<file path="src/rtl/pipe_stage_reg_pkg.sv">
// Shared types and helpers for pipeline boundary registers.
// The state encoding doubles as the occupancy count.
package pipe_pkg;

    localparam int OCC_W = 2;

    typedef enum logic [OCC_W-1:0] {
        EMPTY = 2'd0,
        ONE   = 2'd1,
        TWO   = 2'd2
    } pipe_state_e;

    // Increment cnt, holding at the largest value representable in w bits (w <= 64).
    function automatic logic [63:0] sat_inc(input logic [63:0] cnt, input int unsigned w);
        logic [63:0] max_v;
        max_v = (w >= 32'd64) ? {64{1'b1}} : ((64'd1 << w) - 64'd1);
        if (cnt >= max_v) begin
            return cnt;
        end else begin
            return cnt + 64'd1;
        end
    endfunction

endpackage

</file>
<file path="src/rtl/pipe_stage_reg_sat_counter.sv">
// Saturating event counter with synchronous reset and clear.
// Clear has priority over increment; usable for any performance statistic.
module sat_counter
    import pipe_pkg::*;
#(
    parameter int CNT_W = 16
) (
    input  logic             clk,
    input  logic             rset,
    input  logic             inc,
    input  logic             clr,
    output logic [CNT_W-1:0] cnt
);

    logic [CNT_W-1:0] cnt_r;

    // Counter state: reset, clear, saturating increment, or hold.
    always_ff @(posedge clk) begin
        if (rset) begin
            cnt_r <= {CNT_W{1'b0}};
        end else if (clr) begin
            cnt_r <= {CNT_W{1'b0}};
        end else if (inc) begin
            cnt_r <= CNT_W'(sat_inc(64'(cnt_r), CNT_W));
        end else begin
            cnt_r <= cnt_r;
        end
    end

    assign cnt = cnt_r;

endmodule

</file>
<file path="src/rtl/pipe_stage_reg.sv">
// Pipeline boundary register with valid/ready handshake, optional 2-entry skid,
// same-cycle flush and a saturating back-pressure counter.
module pipe_stage_reg
    import pipe_pkg::*;
#(
    parameter int                DATA_W    = 32,
    parameter int                SKID      = 1,
    parameter logic [DATA_W-1:0] RESET_VAL = {DATA_W{1'b0}},
    parameter int                CNT_W     = 16
) (
    input  logic              clk,
    input  logic              rset,
    input  logic              flush,
    input  logic              in_valid,
    output logic              in_ready,
    input  logic [DATA_W-1:0] in_data,
    output logic              out_valid,
    input  logic              out_ready,
    output logic [DATA_W-1:0] out_data,
    output logic [OCC_W-1:0]  occupancy,
    output logic [CNT_W-1:0]  stall_cnt,
    input  logic              stall_clr
);

    pipe_state_e       state_r;
    logic [DATA_W-1:0] main_r;
    logic [DATA_W-1:0] skid_r;
    logic              in_ready_r;
    logic              in_fire_s;
    logic              out_fire_s;
    logic              stall_s;

    assign out_valid  = (state_r != EMPTY);
    assign occupancy  = state_r;
    assign out_data   = main_r;
    // Without a skid entry, a full stage can only accept when the head leaves.
    assign in_ready   = (SKID != 0) ? in_ready_r : (out_ready | ~out_valid);
    assign in_fire_s  = in_valid & in_ready & ~flush;
    assign out_fire_s = out_valid & out_ready;
    assign stall_s    = out_valid & ~out_ready;

    // Handshake FSM and payload registers; in_ready_r tracks (next state != TWO).
    always_ff @(posedge clk) begin
        if (rset) begin
            state_r    <= EMPTY;
            main_r     <= RESET_VAL;
            skid_r     <= RESET_VAL;
            in_ready_r <= 1'b1;
        end else if (flush) begin
            state_r    <= EMPTY;
            in_ready_r <= 1'b1;
        end else begin
            case (state_r)
                EMPTY: begin
                    if (in_fire_s) begin
                        main_r  <= in_data;
                        state_r <= ONE;
                    end else begin
                        state_r <= EMPTY;
                    end
                    in_ready_r <= 1'b1;
                end
                ONE: begin
                    if (in_fire_s && out_fire_s) begin
                        main_r     <= in_data;
                        state_r    <= ONE;
                        in_ready_r <= 1'b1;
                    end else if (in_fire_s && (SKID != 0)) begin
                        skid_r     <= in_data;
                        state_r    <= TWO;
                        in_ready_r <= 1'b0;
                    end else if (in_fire_s) begin
                        main_r     <= in_data;
                        state_r    <= ONE;
                        in_ready_r <= 1'b1;
                    end else if (out_fire_s) begin
                        state_r    <= EMPTY;
                        in_ready_r <= 1'b1;
                    end else begin
                        state_r    <= ONE;
                        in_ready_r <= 1'b1;
                    end
                end
                TWO: begin
                    if (out_fire_s) begin
                        main_r     <= skid_r;
                        state_r    <= ONE;
                        in_ready_r <= 1'b1;
                    end else begin
                        state_r    <= TWO;
                        in_ready_r <= 1'b0;
                    end
                end
                default: begin
                    state_r    <= EMPTY;
                    in_ready_r <= 1'b1;
                end
            endcase
        end
    end

    sat_counter #(
        .CNT_W (CNT_W)
    ) u_stall_cnt (
        .clk  (clk),
        .rset (rset),
        .inc  (stall_s),
        .clr  (stall_clr),
        .cnt  (stall_cnt)
    );

endmodule

</file>
<file path="config.mk">
export PLATFORM = asap7
export DESIGN_NAME = pipe_stage_reg
export DESIGN_NICKNAME = d
export VERILOG_FILES = /design/src/rtl/pipe_stage_reg_pkg.sv /design/src/rtl/pipe_stage_reg_sat_counter.sv /design/src/rtl/pipe_stage_reg.sv
export SDC_FILE = /design/constraint.sdc
export NUM_CORES = 1
export LEC_CHECK = 0
export BUFFER_PORTS_ARGS = -buffer_cell BUFx2_ASAP7_75t_R
export CAP_MARGIN = 20
export CORE_ASPECT_RATIO = 0.7
export CORE_MARGIN = 1.5
export CORE_UTILIZATION = 28
export CORNER = TC
export CTS_BUF_LIST = BUFx4_ASAP7_75t_R BUFx8_ASAP7_75t_R BUFx16f_ASAP7_75t_R
export DETAILED_ROUTE_END_ITERATION = 16
export PLACE_DENSITY = 0.54
export SETUP_SLACK_MARGIN = 5.0
export SYNTH_ARGS = -nofsm -noshare
export SYNTH_HDL_FRONTEND = slang
export SYNTH_SLANG_ARGS = --single-unit
</file>
<file path="constraint.sdc">
# times in ps, capacitances in fF
create_clock -name clk -period 340 [get_ports clk]
set_input_delay 51 -clock clk [delete_from_list [all_inputs] [get_ports clk]]
set_output_delay 51 -clock clk [all_outputs]
set_load 10 [all_outputs]
</file>
==> metrics.cfg <==
[grt]
top_usage_layer = M2
grt_overflow_total = 0
grt_usage = 0.0573
m2_usage = 0.136
grt_max_degree = 65
use_m4 = 0.0242
grt_pass1_vias = 4408
grt_pass1_wl_um = 2290
use_m3 = 0.102

[clock_tree]
cts_made_buffers = 9
htree_levels = 3
post_cts_resized = 0
path_clk_slew_ps = 28
holdBufCountCts = 0
cts_tree = built
root_buffer = BUFx4
cts_setup_buffers = 0
clk_path_buf_depth = 2
clkLatencyLatePin_ps = 66
clock_sinks = 83

[sta]
relSlewSlack = 0.533
drv_slew = 0
hold_viol_final = 0
finalWorstPathRequiredPeriod_ps = 320
fmax_ghz = 3.12
rsz0062_at_grt = false
clock_skew_ps = 4.38
finalCritPeriodShare = 0.942
setup_viol = 0
worst_pin_slew_ps = 150
final.setup.tns_ps = 0

[floorplanning]
die_h_um = 15.4
initial_core_util = 0.286
ioPinCount = 90
coreArea_um2 = 214
die-area_um2 = 317
dieWidth_um = 20.7
rows = 45

[power_and_ir_drop]
ir_drop_v = 0.00195
p_leak_nw = 64.9
power_density_nw_per_um2 = 8270
power_uw = 580

[detailed_routing]
drt-initial-drc-count = 154
dr_total_vias = 4735
viasPerCell = 7.04
detail-route-antenna-nets = 0
wl_per_cell_um = 2.21
drt-pass1-iter-count = 4
drt_wl_total_um = 1490
drc = 0

[worst_setup_path]
critPathKind = flip-flop to primary output
timing.critical_path.required_ps = 289
path_max_fanout = 21
cp_data_arrival_time_ps = 269
start_kind = flip-flop
r2r_slack_ps = 51
end_kind = primary output

[logic_synthesis]
netlist_area_um2 = 61.1
postSynthCellCount = 505
ys_ff_latch = 83
yosysWarnings = 1
synth_top_area_frac = 0.396
syn_area_per_cell_um2 = 0.121
synth_cell_type_count = 30
synthTopCellsByArea = DFFHQNx1 40%, OA211x2 13%, AO21x1 10%
synth-seq-area-share = 0.396
synth_nets = 543
synth_area_leader_cell = DFFHQNx1

[place]
dp_hpwl_um = 1050
routabilityCongestion = 0.531
io_buffers = 89

[cells_and_area]
area_growth_pct = 14.7
nNetsFinal = 616
drive_gt1_frac = 0.360
diodes = 0
fillers = 1015

[status]
status = finished clean

[flow_run]
maxCapViolations = 0

[hold_path]
min-delay-path-class = primary input to flip-flop

-- flip-flops by register name, indices dropped and copies added (netlist names) --
| name | flops |
|---|---|
| in_ready | 1 |
| occupancy | 2 |
| out_data | 32 |
| skid_r | 32 |
| u_stall_cnt.cnt | 16 |
-- cell usage after synthesis, drive strengths merged --
master and instances:
OA21 5, NAND2 38, AO32 1, OA31 3
INV 91, NOR2 6, OR2 6, AO221 1
OAI22 1, BUF 40, DFFHQN 83, AND2 5
AND5 2, AOI211 1, AO21 72, OR4 8
OA211 67, AO31 2, OR3 11, AOI21 6
OAI21 2, AND3 42, AND4 1, OR5 6
NOR3 5
-- cells in the final DEF, fill, tap and decap left out, types with 2 or more instances in the layout --
cell / Yosys / final
INVx1: 91 / 91
BUFx2: 26 / 89
DFFHQNx1: 83 / 83
AO21x1: 72 / 72
OA211x2: 67 / 67
AND3x1: 41 / 41
NAND2x1: 38 / 38
BUFx3: 9 / 12
BUFx4: 0 / 10
OR3x1: 9 / 9
OR4x1: 8 / 8
OR2x2: 6 / 6
OR5x1: 6 / 6
NOR2x1: 6 / 6
AOI21x1: 6 / 6
OA21x2: 5 / 5
AND2x2: 5 / 5
NOR3x1: 4 / 4
OA31x2: 3 / 3
OR3x2: 2 / 2
AND5x1: 2 / 2
AO31x2: 2 / 2
OAI21x1: 2 / 2
-- routing by layer --
layer | wire [um] | up-vias | part of all wire
M1 | - | 1872 | -
M2 | 626 | 2529 | 0.42
M7 | 0 | - | 0
M4 | 149 | 59 | 0.10
M6 | 0 | 0 | 0
M5 | 51 | 0 | 0.034
M3 | 661 | 275 | 0.44
-- logic make-up after synthesis --
group	synth area share
compound gates	0.282
buf+inv	0.121
flops	0.396
simple gates	0.201
-- path summary, 6_finish.rpt --
kind / start / cells past startpoint / endpoint
max: occupancy[1] / 3 / occupancy[1]
max reg2reg: occupancy[0] / 5 / u_stall_cnt.cnt[9]
min reg2reg: u_stall_cnt.cnt[15] / 1 / u_stall_cnt.cnt[15]
min: stall_clr / 3 / u_stall_cnt.cnt[4]
-- power by group --
group | switching, mW | total, mW | internal (mW)
sequential | 0.00278 | 0.300 | 0.297
combinational | 0.0527 | 0.0850 | 0.0322
clock | 0.106 | 0.195 | 0.0884
total | 0.162 | 0.580 | 0.418
-- layout make-up --
| cell class | instances | area [um2] | share of cell area |
|---|---|---|---|
| clock buffers | 12 | 1.52 | 0.0216 |
| clock inverters | 4 | 0.554 | 0.00790 |
| inverters | 91 | 3.98 | 0.0568 |
| multi-input cells | 291 | 29.5 | 0.421 |
| flip-flops and latches | 83 | 24.2 | 0.345 |
| well taps | 90 | 2.62 | 0.0374 |
| repair buffers | 102 | 7.68 | 0.110 |
-- critical path: stages (launching register included) --
cell,delay (ps)
DFFHQNx1,74
INVx1,29
BUFx3,43
BUFx2,50
-- per-stage QoR --
stage | utilization | setup slack, ps | std cells | instance area (um2) | hold WS (ps)
2_1_floorplan | - | 73.0 | 505 | 61.1 | 54.8
3_3_place_gp | 0.318 | 52.5 | 657 | 68.0 | 58.2
3_5_place_dp | 0.318 | 51.3 | 657 | 68.0 | 58.8
4_1_cts | 0.328 | 19.8 | 673 | 70.1 | 9.47
5_1_grt | 0.328 | 6.89 | 673 | 70.1 | 6.19
6_report | 0.328 | 19.6 | 673 | 70.1 | 10.3
(Power assumes the default switching activity.)
